<file path="src/rtl/core_if.sv">
// ---------------------------------------------------------------------------
// core_if : instruction-fetch stage
//
// Holds the program counter, issues word fetches to instruction memory over a
// req/ready request channel, collects in-order responses on an rvalid channel
// into a small prefetch FIFO, and presents the head entry (instruction plus
// its address) to decode. Later stages can stall the head (hold) or redirect
// the fetch stream (jump), which flushes the FIFO and discards every response
// still outstanding at that moment.
//
// Parameters
//   RESET_PC   : PC loaded on reset
//   FIFO_DEPTH : prefetch entries (power of two, >= 2); also bounds the sum of
//                in-flight requests and buffered entries
//   NOP_INST   : instruction presented when no entry is valid
//
// Ports
//   clk            : clock
//   rst            : synchronous active-high reset
//   hold_in        : downstream stall, keep the head entry
//   jump_en_in     : redirect request
//   jump_addr_in   : redirect target, bits [1:0] ignored
//   mem_req_out    : fetch request valid
//   mem_addr_out   : fetch word address
//   mem_ready_in   : memory accepts the request this cycle
//   mem_rvalid_in  : response valid (in request order)
//   mem_rdata_in   : response instruction word
//   inst_valid_out : head entry valid
//   inst_out       : head instruction, NOP_INST when empty
//   inst_addr_out  : head instruction address, 0 when empty
// ---------------------------------------------------------------------------
module core_if #(
  parameter logic [31:0] RESET_PC   = 32'h0000_0000,
  parameter int unsigned FIFO_DEPTH = 4,
  parameter logic [31:0] NOP_INST   = 32'h0000_0013
) (
  input  logic        clk,
  input  logic        rst,
  input  logic        hold_in,
  input  logic        jump_en_in,
  input  logic [31:0] jump_addr_in,
  output logic        mem_req_out,
  output logic [31:0] mem_addr_out,
  input  logic        mem_ready_in,
  input  logic        mem_rvalid_in,
  input  logic [31:0] mem_rdata_in,
  output logic        inst_valid_out,
  output logic [31:0] inst_out,
  output logic [31:0] inst_addr_out
);

  localparam int unsigned AW = (FIFO_DEPTH > 1) ? $clog2(FIFO_DEPTH) : 1;
  // Counters must be able to hold the value FIFO_DEPTH itself.
  localparam int unsigned CW = AW + 1;
  localparam logic [CW-1:0] DepthC = CW'(FIFO_DEPTH);
  localparam logic [CW:0]   DepthWide = (CW + 1)'(FIFO_DEPTH);

  // -------------------------------------------------------------------------
  // State
  // -------------------------------------------------------------------------
  logic [31:0]   r_pc;
  logic [31:0]   r_resp_pc;
  logic [CW-1:0] r_inflight;
  logic [CW-1:0] r_drop;
  logic [CW-1:0] r_count;
  logic [AW-1:0] r_rd_ptr;
  logic [AW-1:0] r_wr_ptr;

  logic [31:0] r_fifo_addr [FIFO_DEPTH];
  logic [31:0] r_fifo_inst [FIFO_DEPTH];

  // Next-state values
  logic [31:0]   w_pc_d;
  logic [31:0]   w_resp_pc_d;
  logic [CW-1:0] w_inflight_d;
  logic [CW-1:0] w_drop_d;
  logic [CW-1:0] w_count_d;
  logic [AW-1:0] w_rd_ptr_d;
  logic [AW-1:0] w_wr_ptr_d;

  // -------------------------------------------------------------------------
  // Handshake decode
  // -------------------------------------------------------------------------
  logic [31:0]   w_jump_target;
  logic          w_unused_jump_bits;
  logic [CW:0]   w_occupancy;
  logic          w_credit_ok;
  logic          w_accept;
  logic          w_resp;
  logic          w_resp_keep;
  logic          w_push;
  logic          w_pop;
  logic [CW-1:0] w_accept_inc;
  logic [CW-1:0] w_resp_dec;
  logic [CW-1:0] w_push_inc;
  logic [CW-1:0] w_pop_dec;

  assign w_jump_target      = {jump_addr_in[31:2], 2'b00};
  assign w_unused_jump_bits = ^jump_addr_in[1:0];

  // Every accepted request owns a FIFO slot until it is popped or dropped, so
  // a response can never find the FIFO full.
  assign w_occupancy = {1'b0, r_inflight} + {1'b0, r_count};
  assign w_credit_ok = (w_occupancy < DepthWide);

  assign mem_req_out  = !rst && !jump_en_in && w_credit_ok;
  assign mem_addr_out = r_pc;
  assign w_accept     = mem_req_out && mem_ready_in;

  // A response with nothing outstanding is stale (e.g. issued before a reset).
  assign w_resp      = mem_rvalid_in && (r_inflight != '0);
  assign w_resp_keep = w_resp && (r_drop == '0);
  // A response landing in a jump cycle belongs to the old stream.
  assign w_push      = w_resp_keep && !jump_en_in;
  assign w_pop       = inst_valid_out && !hold_in && !jump_en_in;

  assign w_accept_inc = {{(CW-1){1'b0}}, w_accept};
  assign w_resp_dec   = {{(CW-1){1'b0}}, w_resp};
  assign w_push_inc   = {{(CW-1){1'b0}}, w_push};
  assign w_pop_dec    = {{(CW-1){1'b0}}, w_pop};

  // -------------------------------------------------------------------------
  // Next-state logic
  // -------------------------------------------------------------------------
  always_comb begin
    w_pc_d       = r_pc;
    w_resp_pc_d  = r_resp_pc;
    w_inflight_d = r_inflight + w_accept_inc - w_resp_dec;
    w_drop_d     = r_drop;
    w_count_d    = r_count;
    w_rd_ptr_d   = r_rd_ptr;
    w_wr_ptr_d   = r_wr_ptr;

    if (jump_en_in) begin
      // No request is issued in a jump cycle, so w_inflight_d already holds
      // exactly the requests still outstanding; all of them become stale.
      w_pc_d      = w_jump_target;
      w_resp_pc_d = w_jump_target;
      w_drop_d    = w_inflight_d;
      w_count_d   = '0;
      w_rd_ptr_d  = '0;
      w_wr_ptr_d  = '0;
    end else begin
      if (w_accept) begin
        w_pc_d = r_pc + 32'd4;
      end
      if (w_resp && (r_drop != '0)) begin
        w_drop_d = r_drop - {{(CW-1){1'b0}}, 1'b1};
      end
      if (w_push) begin
        w_resp_pc_d = r_resp_pc + 32'd4;
        w_wr_ptr_d  = r_wr_ptr + {{(AW-1){1'b0}}, 1'b1};
      end
      if (w_pop) begin
        w_rd_ptr_d = r_rd_ptr + {{(AW-1){1'b0}}, 1'b1};
      end
      w_count_d = r_count + w_push_inc - w_pop_dec;
    end
  end

  // -------------------------------------------------------------------------
  // State registers
  // -------------------------------------------------------------------------
  always_ff @(posedge clk) begin
    if (rst) begin
      r_pc       <= RESET_PC;
      r_resp_pc  <= RESET_PC;
      r_inflight <= '0;
      r_drop     <= '0;
      r_count    <= '0;
      r_rd_ptr   <= '0;
      r_wr_ptr   <= '0;
    end else begin
      r_pc       <= w_pc_d;
      r_resp_pc  <= w_resp_pc_d;
      r_inflight <= w_inflight_d;
      r_drop     <= w_drop_d;
      r_count    <= w_count_d;
      r_rd_ptr   <= w_rd_ptr_d;
      r_wr_ptr   <= w_wr_ptr_d;
    end
  end

  // Storage is not reset; only entries below r_count are ever observed.
  always_ff @(posedge clk) begin
    if (w_push && !rst) begin
      r_fifo_addr[r_wr_ptr] <= r_resp_pc;
      r_fifo_inst[r_wr_ptr] <= mem_rdata_in;
    end
  end

  // -------------------------------------------------------------------------
  // Outputs: head entry straight from registers, no response bypass
  // -------------------------------------------------------------------------
  always_comb begin
    inst_valid_out = (r_count != '0);
    inst_out       = NOP_INST;
    inst_addr_out  = 32'h0000_0000;
    if (inst_valid_out) begin
      inst_out      = r_fifo_inst[r_rd_ptr];
      inst_addr_out = r_fifo_addr[r_rd_ptr];
    end
  end

  // -------------------------------------------------------------------------
  // Invariants
  // -------------------------------------------------------------------------
`ifndef SYNTHESIS
  always_ff @(posedge clk) begin
    if (!rst) begin
      assert (!(w_resp_keep && !jump_en_in && (r_count == DepthC)))
        else $error("core_if: response pushed into a full prefetch FIFO");
      assert (w_occupancy <= DepthWide)
        else $error("core_if: in-flight plus buffered exceeds FIFO_DEPTH");
      assert (r_drop <= r_inflight)
        else $error("core_if: drop count exceeds in-flight count");
      assert (r_pc[1:0] == 2'b00)
        else $error("core_if: fetch address not word aligned");
    end
  end
`endif

endmodule
</file>
<file path="config.mk">
export PLATFORM = ihp-sg13g2
export DESIGN_NAME = core_if
export DESIGN_NICKNAME = d
export VERILOG_FILES = /design/src/rtl/core_if.sv
export SDC_FILE = /design/constraint.sdc
export NUM_CORES = 1
export LEC_CHECK = 0
export BUFFER_PORTS_ARGS = -buffer_cell sg13g2_buf_1
export CORE_MARGIN = 24
export CORE_UTILIZATION = 52
export DETAILED_ROUTE_END_ITERATION = 12
export PLACE_DENSITY = 0.73
export SKIP_CTS_REPAIR_TIMING = 1
export SYNTH_ARGS = -nofsm -noshare
export SYNTH_HDL_FRONTEND = slang
export SYNTH_SLANG_ARGS = --single-unit
</file>
<file path="constraint.sdc">
create_clock -name clk -period 1.7 [get_ports clk]
set_clock_uncertainty 0.1 [all_clocks]
set_input_delay 0 -clock clk [delete_from_list [all_inputs] [get_ports clk]]
set_output_delay 0 -clock clk [all_outputs]
set_load 0.01 [all_outputs]
</file>
==> run_results.csv, run 1 <==
group,metric,value,unit
outcome,outcome,"complete, but fails checks",
outcome,violations,"hold timing",
setup_path,crit_fanout,8,
setup_path,crit_chain,"a21o_1 > a221oi_1 > buf_2 > buf_8 > buf_2 > buf_1 > and2_1 > nand4_1 > nand3_1",
clock_tree,cts_tree,"built",
global_routing,grt_usage,8.440,%
sta,rsz0062_at_grt,"no",
setup_path,worstSetupPathType,"reg -> reg",
hold_path,hold_end,"r_inflight[1]$_SDFF_PP0_",
clock_tree,cts_num_sinks,323,
global_routing,grt_pass1_wl,81.49,mm
power,power_density,540.5,mW/mm^2
setup_path,worstReg2RegEnd,"mem_addr_out[23]$_SDFFE_PP0P_",
detailed_routing,drt_iter0_drc,545,
setup_path,crit_path_frequent_cell,"buf_2",
setup_path,reg2reg_slack,0.06,ns
synth,yosysUniqueCellTypes,37,
setup_path,reg2reg_depth,9,
placement,dp_hpwl,41.00,mm
floorplan,die_area,0.08142,mm^2
floorplan,num_io_pins,168,
sta,timing.hold.ws,-0.001646,ns
detailed_routing,ant_nets,0,
sta,period_needed,1.636,ns
global_routing,overflow,0,
cells_and_area,final_common_cell,"tiehi",
cells_and_area,diodes,0,
global_routing,antenna_found_initial,0,
sta,period_share,96.24,%
sta,setup_violations,0,
setup_path,arrival,1.73,ns
global_routing,grt_max_degree,9,
detailed_routing,via_count,11069,
synth,syn-cell-area,0.02929,mm^2
sta,report.final.slew_viol_count,0,
sta,maxSlewHeadroom,84.38,%
setup_path,critPathSlowestCell,"dfrbpq_1",
clock_tree,cts-buffers-inserted,50,
detailed_routing,wire_per_inst,28.19,um
floorplan,core,0.05557,mm^2
job,cap_violations,0,
cells_and_area,drive_gt1_share,5.861,%
setup_path,cp.required,1.80,ns
synth,seq_area_frac_synth,54.02,%
placement,routabilityCongestion,0.5427,
sta,final_hold_viol_count,1,
clock_tree,clk_pin_slew,0.03,ns
clock_tree,clk_latency,0.32,ns
clock_tree,cts_max_level,3,
placement,pre_cts_slack,0.03009,ns
setup_path,r2r-start,"r_inflight[0]$_SDFF_PP0_",
sta,fin_ws,0.06384,ns
power,power.total,19.62,mW
floorplan,rows,62,
detailed_routing,drcViolationCount,0,
setup_path,critPathCaptureType,"register",
setup_path,setup.worst_path.start_class,"register",
detailed_routing,routed_wl,54.34,mm
cells_and_area,final_cell_mix,"tiehi (323), dfrbpq_1 (322), buf_1 (294), mux2_1 (259), and2_1 (87)",
floorplan,initial_core_util,52.71,%
hold_path,min_from,"mem_rvalid_in",
synth,synthFlopType,"dfrbpq_1",
detailed_routing,first_pass_iters,5,
synth,ys_warn_count,1,
floorplan,die_w,285.3,um
detailed_routing,vias_per_cell,5.741,
clock_tree,root_buffer,"buf_8",
hold_path,min-delay-path-class,"in -> reg",
power,p_leak,1463,nW
synth,netlist_instances,1273,
sta,drv_fanout,0,
setup_path,slowest_delay,0.22,ns
synth,postSynthAreaPerCell,23.01,um^2
clock_tree,clockBufferDepth,3,
synth,synth-seq-cells,323,
cells_and_area,nets,1992,
floorplan,tapCellCount,0,
hold_path,hold_depth,5,
sta,fmax,611.2,MHz
placement,portBuffers,161,
power,ir_drop,10.78,mV
global_routing,grt_pass1_vias,11527,
floorplan,dieHeight,285.3,um
cells_and_area,area_delta_synth_final,23.95,%
sta,max_slew.worst_pin.slew,0.3916,ns
state kept, by name (all words and copies together), names as in the netlist, named ones only:
name and count:
r_drop 3, mem_addr_out 30, r_rd_ptr 2, r_wr_ptr 2, r_resp_pc 30, r_count 3
r_fifo_inst 128, r_inflight 3, r_fifo_addr 120
power by group:
| group | switching [mW] | internal (mW) |
|---|---|---|
| logic | 0.586 | 0.862 |
| clock network | 2.29 | 4.55 |
| registers | 0.242 | 11.1 |
worst max-delay path by stage:
stage | start | cells past startpoint | end
after floorplan | r_inflight[1]$_SDFF_PP0_ | 9 | r_resp_pc[31]$_SDFFE_PP0P_
after global placement | r_inflight[0]$_SDFF_PP0_ | 7 | r_fifo_inst[1][8]$_DFFE_PP_
after detailed placement | r_count[0]$_SDFF_PP0_ | 9 | mem_addr_out[23]$_SDFFE_PP0P_
after CTS | register | 4 | inst_out[24]
after global routing | r_inflight[0]$_SDFF_PP0_ | 7 | r_fifo_addr[2][8]$_DFFE_PP_
final | r_inflight[0]$_SDFF_PP0_ | 9 | mem_addr_out[23]$_SDFFE_PP0P_
metrics by stage:
step           instances  area (um^2)  utilization, %  hold slack, ns  setup TNS [ns]
4_1_cts             1858        35160           63.27         -0.2382         -0.1604
2_1_floorplan       1598        31650               -        0.009923               0
3_5_place_dp        1800        32720           58.89          0.1098               0
3_3_place_gp        1799        32720           58.87          0.1149               0
6_report            1928        36310           65.33       -0.001646               0
5_1_grt             1928        36310           65.33       -0.001077               0
synthesized netlist by cell type, drive strengths merged, types with 12 or more instances:
master    n  area (um^2)
o21ai    37        335.7
xor2     20        290.3
mux4     62         2362
nor2     36        264.9
buf     134         1506
nand4    29        315.7
xnor2    16        232.2
dfrbpq  323        15820
nor3     23        208.7
and4     12        174.2
nand3    33        299.4
nand2    39        286.7
a21oi    59        535.2
nor4     17        239.5
and2     87        789.3
inv      16        87.09
mux2    259         4699
worst max-delay path: cells and delay by family (launching register included):
family          cells  cell delay [ns]
compound gates      2             0.31
buf+inv             4             0.44
flops               1             0.22
simple gates        3             0.44
routing by layer:
layer / vias to the layer above / track usage [%] / part of all wire (%) / wire length [um]
Metal1: 5889 / - / - / -
Metal2: 4978 / 20.33 / 53 / 28990
Metal3: 202 / 14.02 / 45 / 24310
Metal4: 0 / 0.01054 / 1.9 / 1044
Metal5: - / 0 / 0 / 0
area by class of cell:
type | instances | area [um^2]
timing repair buffer | 406 | 3725
tie | 327 | 2373
fill | 2487 | 19270
sequential | 323 | 15830
multi-input combinational | 798 | 11860
inverter | 16 | 87.09
clock buffer | 58 | 2435
cells by family (layout without fill, tap and decap cells):
logic type | count (synthesis) | count (layout) | share of synthesized area [%]
AOI/OAI and AO/OA | 120 | 120 | 4.019
xor gates and xnor gates | 36 | 36 | 1.784
buffers and inverters | 150 | 480 | 5.439
DFF | 323 | 323 | 54.02
muxes | 321 | 321 | 24.11
other | 2 | 327 | 0.04955
and+or+nand+nor | 321 | 321 | 10.58
Note: power is estimated with default switching activity, not from simulation.
==> inputs of run 2 (changes only) <==
ABC_AREA = 1   (was unset)
==> run 2 against run 1 <==
Compared with the run above: the run ends with setup timing unresolved; synthesized cell count rose by 50%; final area rose by 4.5%; register-to-register slack got worse by 0.68 ns; sequential share of layout area fell by 1.8 points; core utilization rose by 4.5 points; sequential power rose by 4%; wire length rose by 14%; worst hold slack improved by 0.070 ns.
==> run_results.csv, run 2 <==
group,metric,value,unit
cells_and_area,nets,2783,
synth,synth-seq-cells,323,
floorplan,initial_core_util,53.20,%
cells_and_area,final_common_cell,"buf_1",
outcome,violations,"setup timing",
clock_tree,root_buffer,"buf_8",
sta,max_slew.worst_pin.slew,0.2208,ns
setup_path,crit_fanout,3,
sta,final_hold_viol_count,0,
clock_tree,clockBufferDepth,3,
sta,setup_violations,26,
cells_and_area,fillers,2582,
cells_and_area,regArea,0.01584,mm^2
power,power_density,544.4,mW/mm^2
setup_path,worstSetupPathType,"reg -> reg",
setup_path,crit_path_frequent_cell,"nor3_2",
power,p_seq_share,57.1,%
sta,fin_ws,-0.6160,ns
floorplan,rows,61,
global_routing,antenna_found_initial,0,
synth,postSynthAreaPerCell,15.13,um^2
setup_path,crit_start,"mem_addr_out[3]$_SDFFE_PP0P_",
power,power.total,20.64,mW
power,p_comb_share,9.7,%
cells_and_area,final_cell_area,0.03792,mm^2
sta,period_needed,2.316,ns
floorplan,core,0.05434,mm^2
cells_and_area,postLayoutCoreUtil,69.79,%
detailed_routing,first_pass_iters,5,
sta,drv_fanout,0,
global_routing,overflow,0,
detailed_routing,wire_per_inst,22.72,um
cells_and_area,area_delta_synth_final,31.17,%
outcome,outcome,"complete, but fails checks",
cells_and_area,drive_gt1_share,7.503,%
setup_path,cp_top_family,"simple AND/OR/NAND/NOR gates",
setup_path,r2r-start,"mem_addr_out[3]$_SDFFE_PP0P_",
placement,placed_cell_area,0.03402,mm^2
power,p_sw,3.726,mW
global_routing,grt_usage,9.594,%
clock_tree,cts_max_level,3,
sta,fin_setup_tns,-10.28,ns
cells_and_area,instances_no_fill,2719,
sta,fmax,431.8,MHz
cells_and_area,final_cell_mix,"buf_1 (412), o21ai_1 (352), tiehi (323), nand2_1 (322), dfrbpq_1 (316)",
detailed_routing,routed_wl,61.78,mm
clock_tree,cts_tree,"built",
placement,portBuffers,161,
cells_and_area,multi_input_area,0.01115,mm^2
setup_path,slowest_delay,0.20,ns
power,ir_drop,19.78,mV
placement,dp_hpwl,46.90,mm
synth,seq_area_frac_synth,54.73,%
synth,syn-cell-area,0.02891,mm^2
floorplan,die_area,0.08054,mm^2
clock_tree,clk_pin_slew,0.03,ns
synth,ys_warn_count,1,
setup_path,critPathCaptureType,"register",
power,p_leak,1259,nW
floorplan,num_io_pins,168,
cells_and_area,top_register,"r_fifo_inst",
placement,routabilityCongestion,0.5501,
clock_tree,cts_num_sinks,323,
detailed_routing,ant_nets,0,
detailed_routing,drcViolationCount,0,
floorplan,die_w,283.8,um
setup_path,critPathSlowestCell,"nand4_1",
hold_path,min-delay-path-class,"in -> reg",
power,switching_share,18.05,%
setup_path,cp.required,1.80,ns
sta,maxSlewHeadroom,91.19,%
cells_and_area,largest_reg_flops,128,
sta,period_share,136.2,%
synth,synthTopCellsByArea,"dfrbpq_1 (55%), o21ai_1 (11%), nand2_1 (8.3%), a21oi_1 (6.4%), nand2b_1 (4.1%)",
placement,pre_cts_slack,-0.5796,ns
setup_path,critPathBufInv,1,
detailed_routing,via_count,14920,
setup_path,crit_chain,"nand2_2 > nor3_2 > nand4_1 > nor3_2 > nand4_1 > nor3_2 > nand4_1 > nor3_2 > nand3_1 > nor3_2 > nand3_1 > nor3_2 > buf_1 > nand3_1 > nand3_1 > a21oi_1",
sta,rsz0062_at_grt,"yes",
power,clockPowerShare,33.2,%
placement,dp.cells,2565,
floorplan,dieHeight,283.8,um
detailed_routing,drt_iter0_drc,757,
clock_tree,clk_latency,0.33,ns
synth,synthFlopType,"dfrbpq_1",
global_routing,grt_pass1_wl,94.38,mm
global_routing,grt_pass1_vias,14657,
job,cap_violations,0,
synth,synth_common_cells,"o21ai_1 (352), nand2_1 (332), dfrbpq_1 (323)",
power,p_int,16.92,mW
cells_and_area,largest_registers,"r_fifo_inst x128, r_fifo_addr x120",
global_routing,grt_max_degree,9,
sta,report.final.slew_viol_count,0,
floorplan,tapCellCount,0,
detailed_routing,vias_per_cell,5.487,
clock_tree,cts-buffers-inserted,50,
sta,timing.hold.ws,0.06796,ns
hold_path,min_from,"mem_rvalid_in",
synth,yosysUniqueCellTypes,25,
synth,synth_top_area_cell,"dfrbpq_1",
setup_path,arrival,2.42,ns
synth,synth.top_cell.area_share,54.73,%
synth,netlist_instances,1911,
setup_path,setup.worst_path.start_class,"register",
synth,synth.most_common_cell,"o21ai_1",
cells_and_area,diodes,0,
-- run 2: changes by cell type after synthesis, moves of 23 or more --
| cell | change |
|---|---|
| nand3_1 | +72 |
| buf_1 | +57 |
| inv_1 | +173 |
| mux4_1 | -62 |
| mux2_1 | -259 |
| o21ai_1 | +315 |
| buf_8 | -25 |
| and2_1 | -83 |
| nand2_1 | +294 |
| nand2b_1 | +128 |
| a22oi_1 | +23 |
| a21oi_1 | +144 |
-- run 2: power by group through the flow --
stage	Clock [mW]	Combinational (mW)	Sequential (mW)
3_5_place_dp	0	1.83	11.9
5_1_grt	7.17	2.25	11.8
4_1_cts	6.90	1.85	11.8
2_1_floorplan	0	1.33	11.8
3_3_place_gp	0	1.77	11.8
6_report	6.85	2.01	11.8
-- run 2: area by class of cell --
cell class | instances | share of cell area (%)
repair buffers | 559 | 13.37
clock buffers | 58 | 6.420
flip-flops and latches | 323 | 41.76
inverters | 191 | 2.799
tie cells | 327 | 6.258
multi-input cells | 1261 | 29.40
-- run 2: worst reg2reg max path, delay by kind of cell (launching register included) --
kind	cells	stage delay (ns)
compound gates	1	0.05
simple gates	14	1.76
buf+inv	1	0.10
flops	1	0.19
-- run 2: worst paths after layout --
path / endpoint / slack, ns / cells after the start
setup / recovery: mem_addr_out[31]$_SDFFE_PP0P_ / -0.62 / 16
hold / removal: r_drop[0]$_SDFFE_PP0P_ / 0.07 / 8
setup reg to reg: mem_addr_out[31]$_SDFFE_PP0P_ / -0.62 / 16
hold reg to reg: r_fifo_inst[0][5]$_DFFE_PP_ / 0.18 / 2
-- run 2: logic make-up after synthesis --
| family | Yosys count | synth area share [%] |
|---|---|---|
| xor+xnor | 14 | 0.7029 |
| simple gates | 653 | 18.57 |
| flops | 323 | 54.73 |
| other cells | 2 | 0.05021 |
| buf+inv | 325 | 6.997 |
| compound gates | 594 | 18.95 |
-- run 2: metal layers --
layer	routed length (um)	vias up	share of wire, %	global-route usage, %
Metal5	24	-	0.039	0
Metal4	1971	2	3.2	0.07940
Metal3	26490	362	43	15.24
Metal2	33290	6698	54	23.92
Metal1	-	7858	-	-
==> inputs of run 3 (changes only) <==
CORE_UTILIZATION = 35   (was 52)
PLACE_DENSITY = 0.52   (was 0.73)
==> run 3 against run 2 <==
Compared with the run above: the run still ends with setup timing unresolved; combinational power barely moved; worst setup slack worse by 0.051 ns; register-to-register slack got worse by 0.05 ns; wire length increased by 2.2%; power up 2.5%; sequential cell count did not move; critical path type unchanged; largest cell class unchanged; largest power group unchanged.
==> run_results.csv, run 3 (same netlist as run 2, synthesis figures left out) <==
group,metric,value,unit
setup_path,worstReg2RegEnd,"mem_addr_out[29]$_SDFFE_PP0P_",
floorplan,core,0.08138,mm^2
floorplan,initial_core_util,35.53,%
sta,max_slew.worst_pin.slew,0.2878,ns
sta,rsz0062_at_grt,"yes",
sta,final_hold_viol_count,0,
global_routing,grt_pass1_vias,14553,
detailed_routing,via_count,14187,
clock_tree,cts_num_sinks,323,
setup_path,crit_path_end,"mem_addr_out[29]$_SDFFE_PP0P_",
setup_path,critPathCaptureType,"register",
floorplan,num_io_pins,168,
sta,period_share,139.3,%
global_routing,grt_usage,7.150,%
placement,portBuffers,161,
clock_tree,clockBufferDepth,3,
global_routing,grt_max_degree,9,
setup_path,critPathSlowestCell,"nand4_1",
cells_and_area,nets,2782,
placement,dp_hpwl,49.14,mm
sta,fin_setup_tns,-10.45,ns
detailed_routing,ant_nets,0,
setup_path,setup.worst_path.start_class,"register",
setup_path,critPathBufInv,2,
global_routing,overflow,0,
setup_path,reg2reg_slack,-0.67,ns
setup_path,worstSetupPathType,"reg -> reg",
setup_path,path_depth,18,
setup_path,crit_start,"mem_addr_out[3]$_SDFFE_PP0P_",
detailed_routing,routed_wl,63.15,mm
floorplan,die_w,335.4,um
power,ir_drop,19.77,mV
sta,period_needed,2.367,ns
detailed_routing,wire_per_inst,23.23,um
setup_path,slowest_delay,0.19,ns
floorplan,tapCellCount,0,
clock_tree,clk_pin_slew,0.03,ns
cells_and_area,largest_reg_flops,128,
sta,setup_violations,26,
sta,report.final.slew_viol_count,0,
detailed_routing,first_pass_iters,4,
cells_and_area,final_common_cell,"buf_1",
global_routing,grt_use_metal4,0,%
setup_path,crit_fanout,3,
power,p_leak,2876,nW
global_routing,metal3_usage,12.57,%
sta,maxSlewHeadroom,88.52,%
global_routing,grt_pass1_wl,95.77,mm
global_routing,use_metal2,16.35,%
cells_and_area,top_register,"r_fifo_inst",
setup_path,cp_top_family,"simple AND/OR/NAND/NOR gates",
setup_path,r2r-start,"mem_addr_out[3]$_SDFFE_PP0P_",
clock_tree,clk_latency,0.28,ns
clock_tree,cts_max_level,3,
sta,drv_fanout,0,
floorplan,rows,75,
setup_path,crit_path_frequent_cell,"nor3_2",
cells_and_area,diodes,0,
outcome,outcome,"complete, but fails checks",
setup_path,arrival,2.42,ns
job,cap_violations,0,
detailed_routing,drt_iter0_drc,425,
cells_and_area,largest_registers,"r_fifo_inst x128, r_fifo_addr x120",
cells_and_area,area_delta_synth_final,32.69,%
floorplan,die_area,0.1125,mm^2
placement,dp.cells,2574,
global_routing,grt.busiest_layer,"Metal2",
cells_and_area,drive_gt1_share,8.830,%
floorplan,dieHeight,335.4,um
power,power_density,551.8,mW/mm^2
setup_path,crit_chain,"nand2_2 > nor3_2 > nand4_1 > buf_2 > nor3_2 > nand4_1 > nor3_2 > nand4_1 > nor3_2 > nand3_1 > nor3_2 > nand3_1 > buf_2 > nor2_2 > nand2_2 > nand2_1 > nand3_1 > a21oi_1",
placement,routabilityCongestion,0.5145,
detailed_routing,drcViolationCount,0,
clock_tree,cts_tree,"built",
clock_tree,cts-buffers-inserted,50,
setup_path,reg2reg_depth,18,
sta,fmax,422.4,MHz
outcome,violations,"setup timing",
cells_and_area,instances_no_fill,2718,
setup_path,cp.required,1.75,ns
cells_and_area,final_cell_mix,"buf_1 (382), o21ai_1 (352), tiehi (323), nand2_1 (320), dfrbpq_1 (316)",
global_routing,antenna_found_initial,0,
clock_tree,root_buffer,"buf_16",
hold_path,min-delay-path-class,"in -> reg",
detailed_routing,vias_per_cell,5.220,
sta,fin_ws,-0.6673,ns
## run 3: cell types whose count changed in the layout (fill, tap and decap cells not counted), sizes merged
| cell | delta |
|---|---|
| dlygate4sd3 | -2 |
| buf | +1 |
## run 3: stage by stage
step / area (um^2) / hold slack, ns / util [%] / power (mW) / setup slack [ns]
final: 38360 / 0.03783 / 47.14 / 21.17 / -0.6673
after floorplan: 31290 / 0.01455 / - / 13.11 / -0.6434
after global routing: 38360 / 0.01396 / 47.14 / 21.91 / -0.8734
after global placement: 34280 / 0.1339 / 42.13 / 13.68 / -0.5805
after CTS: 36920 / -0.2099 / 45.37 / 21.17 / -0.6331
after detailed placement: 34290 / 0.1230 / 42.14 / 13.73 / -0.6317
## run 3: routing by layer
| metal | up-vias | routed length (um) |
|---|---|---|
| Metal4 | 0 | 668 |
| Metal1 | 7850 | - |
| Metal5 | - | 0 |
| Metal2 | 6242 | 32890 |
| Metal3 | 95 | 29590 |
## run 3: worst min-delay path by stage
stage,to,start,cells past startpoint
final,r_count[2]$_SDFF_PP0_,hold_in,6
after global routing,r_drop[0]$_SDFFE_PP0P_,mem_rvalid_in,7
after CTS,mem_addr_out[10]$_SDFFE_PP0P_,jump_addr_in[10],3
after detailed placement,mem_addr_out[10]$_SDFFE_PP0P_,jump_addr_in[10],3
after global placement,mem_addr_out[10]$_SDFFE_PP0P_,jump_addr_in[10],3
after floorplan,mem_addr_out[2]$_SDFFE_PP0P_,jump_addr_in[2],2
## run 3: tightest hold or removal path, cell delays in order
cell and delay [ns]:
buf_1 0.06, nor3_1 0.08, nand2_1 0.08, nand2_1 0.05
nand2_1 0.06, a21oi_1 0.06
## run 3: power breakdown
part / total, mW / switching (mW) / internal (mW)
clock: 7.39 / 2.43 / 4.95
combinational: 2.01 / 1.11 / 0.894
sequential: 11.8 / 0.276 / 11.5
## run 3: final cells by class
type | count | area [um^2]
Sequential cell | 323 | 15840
Fill cell | 4933 | 43010
Timing Repair Buffer | 558 | 5287
Multi-Input combinational cell | 1261 | 11160
Inverter | 191 | 1078
Tie cell | 327 | 2373
Clock buffer | 58 | 2631
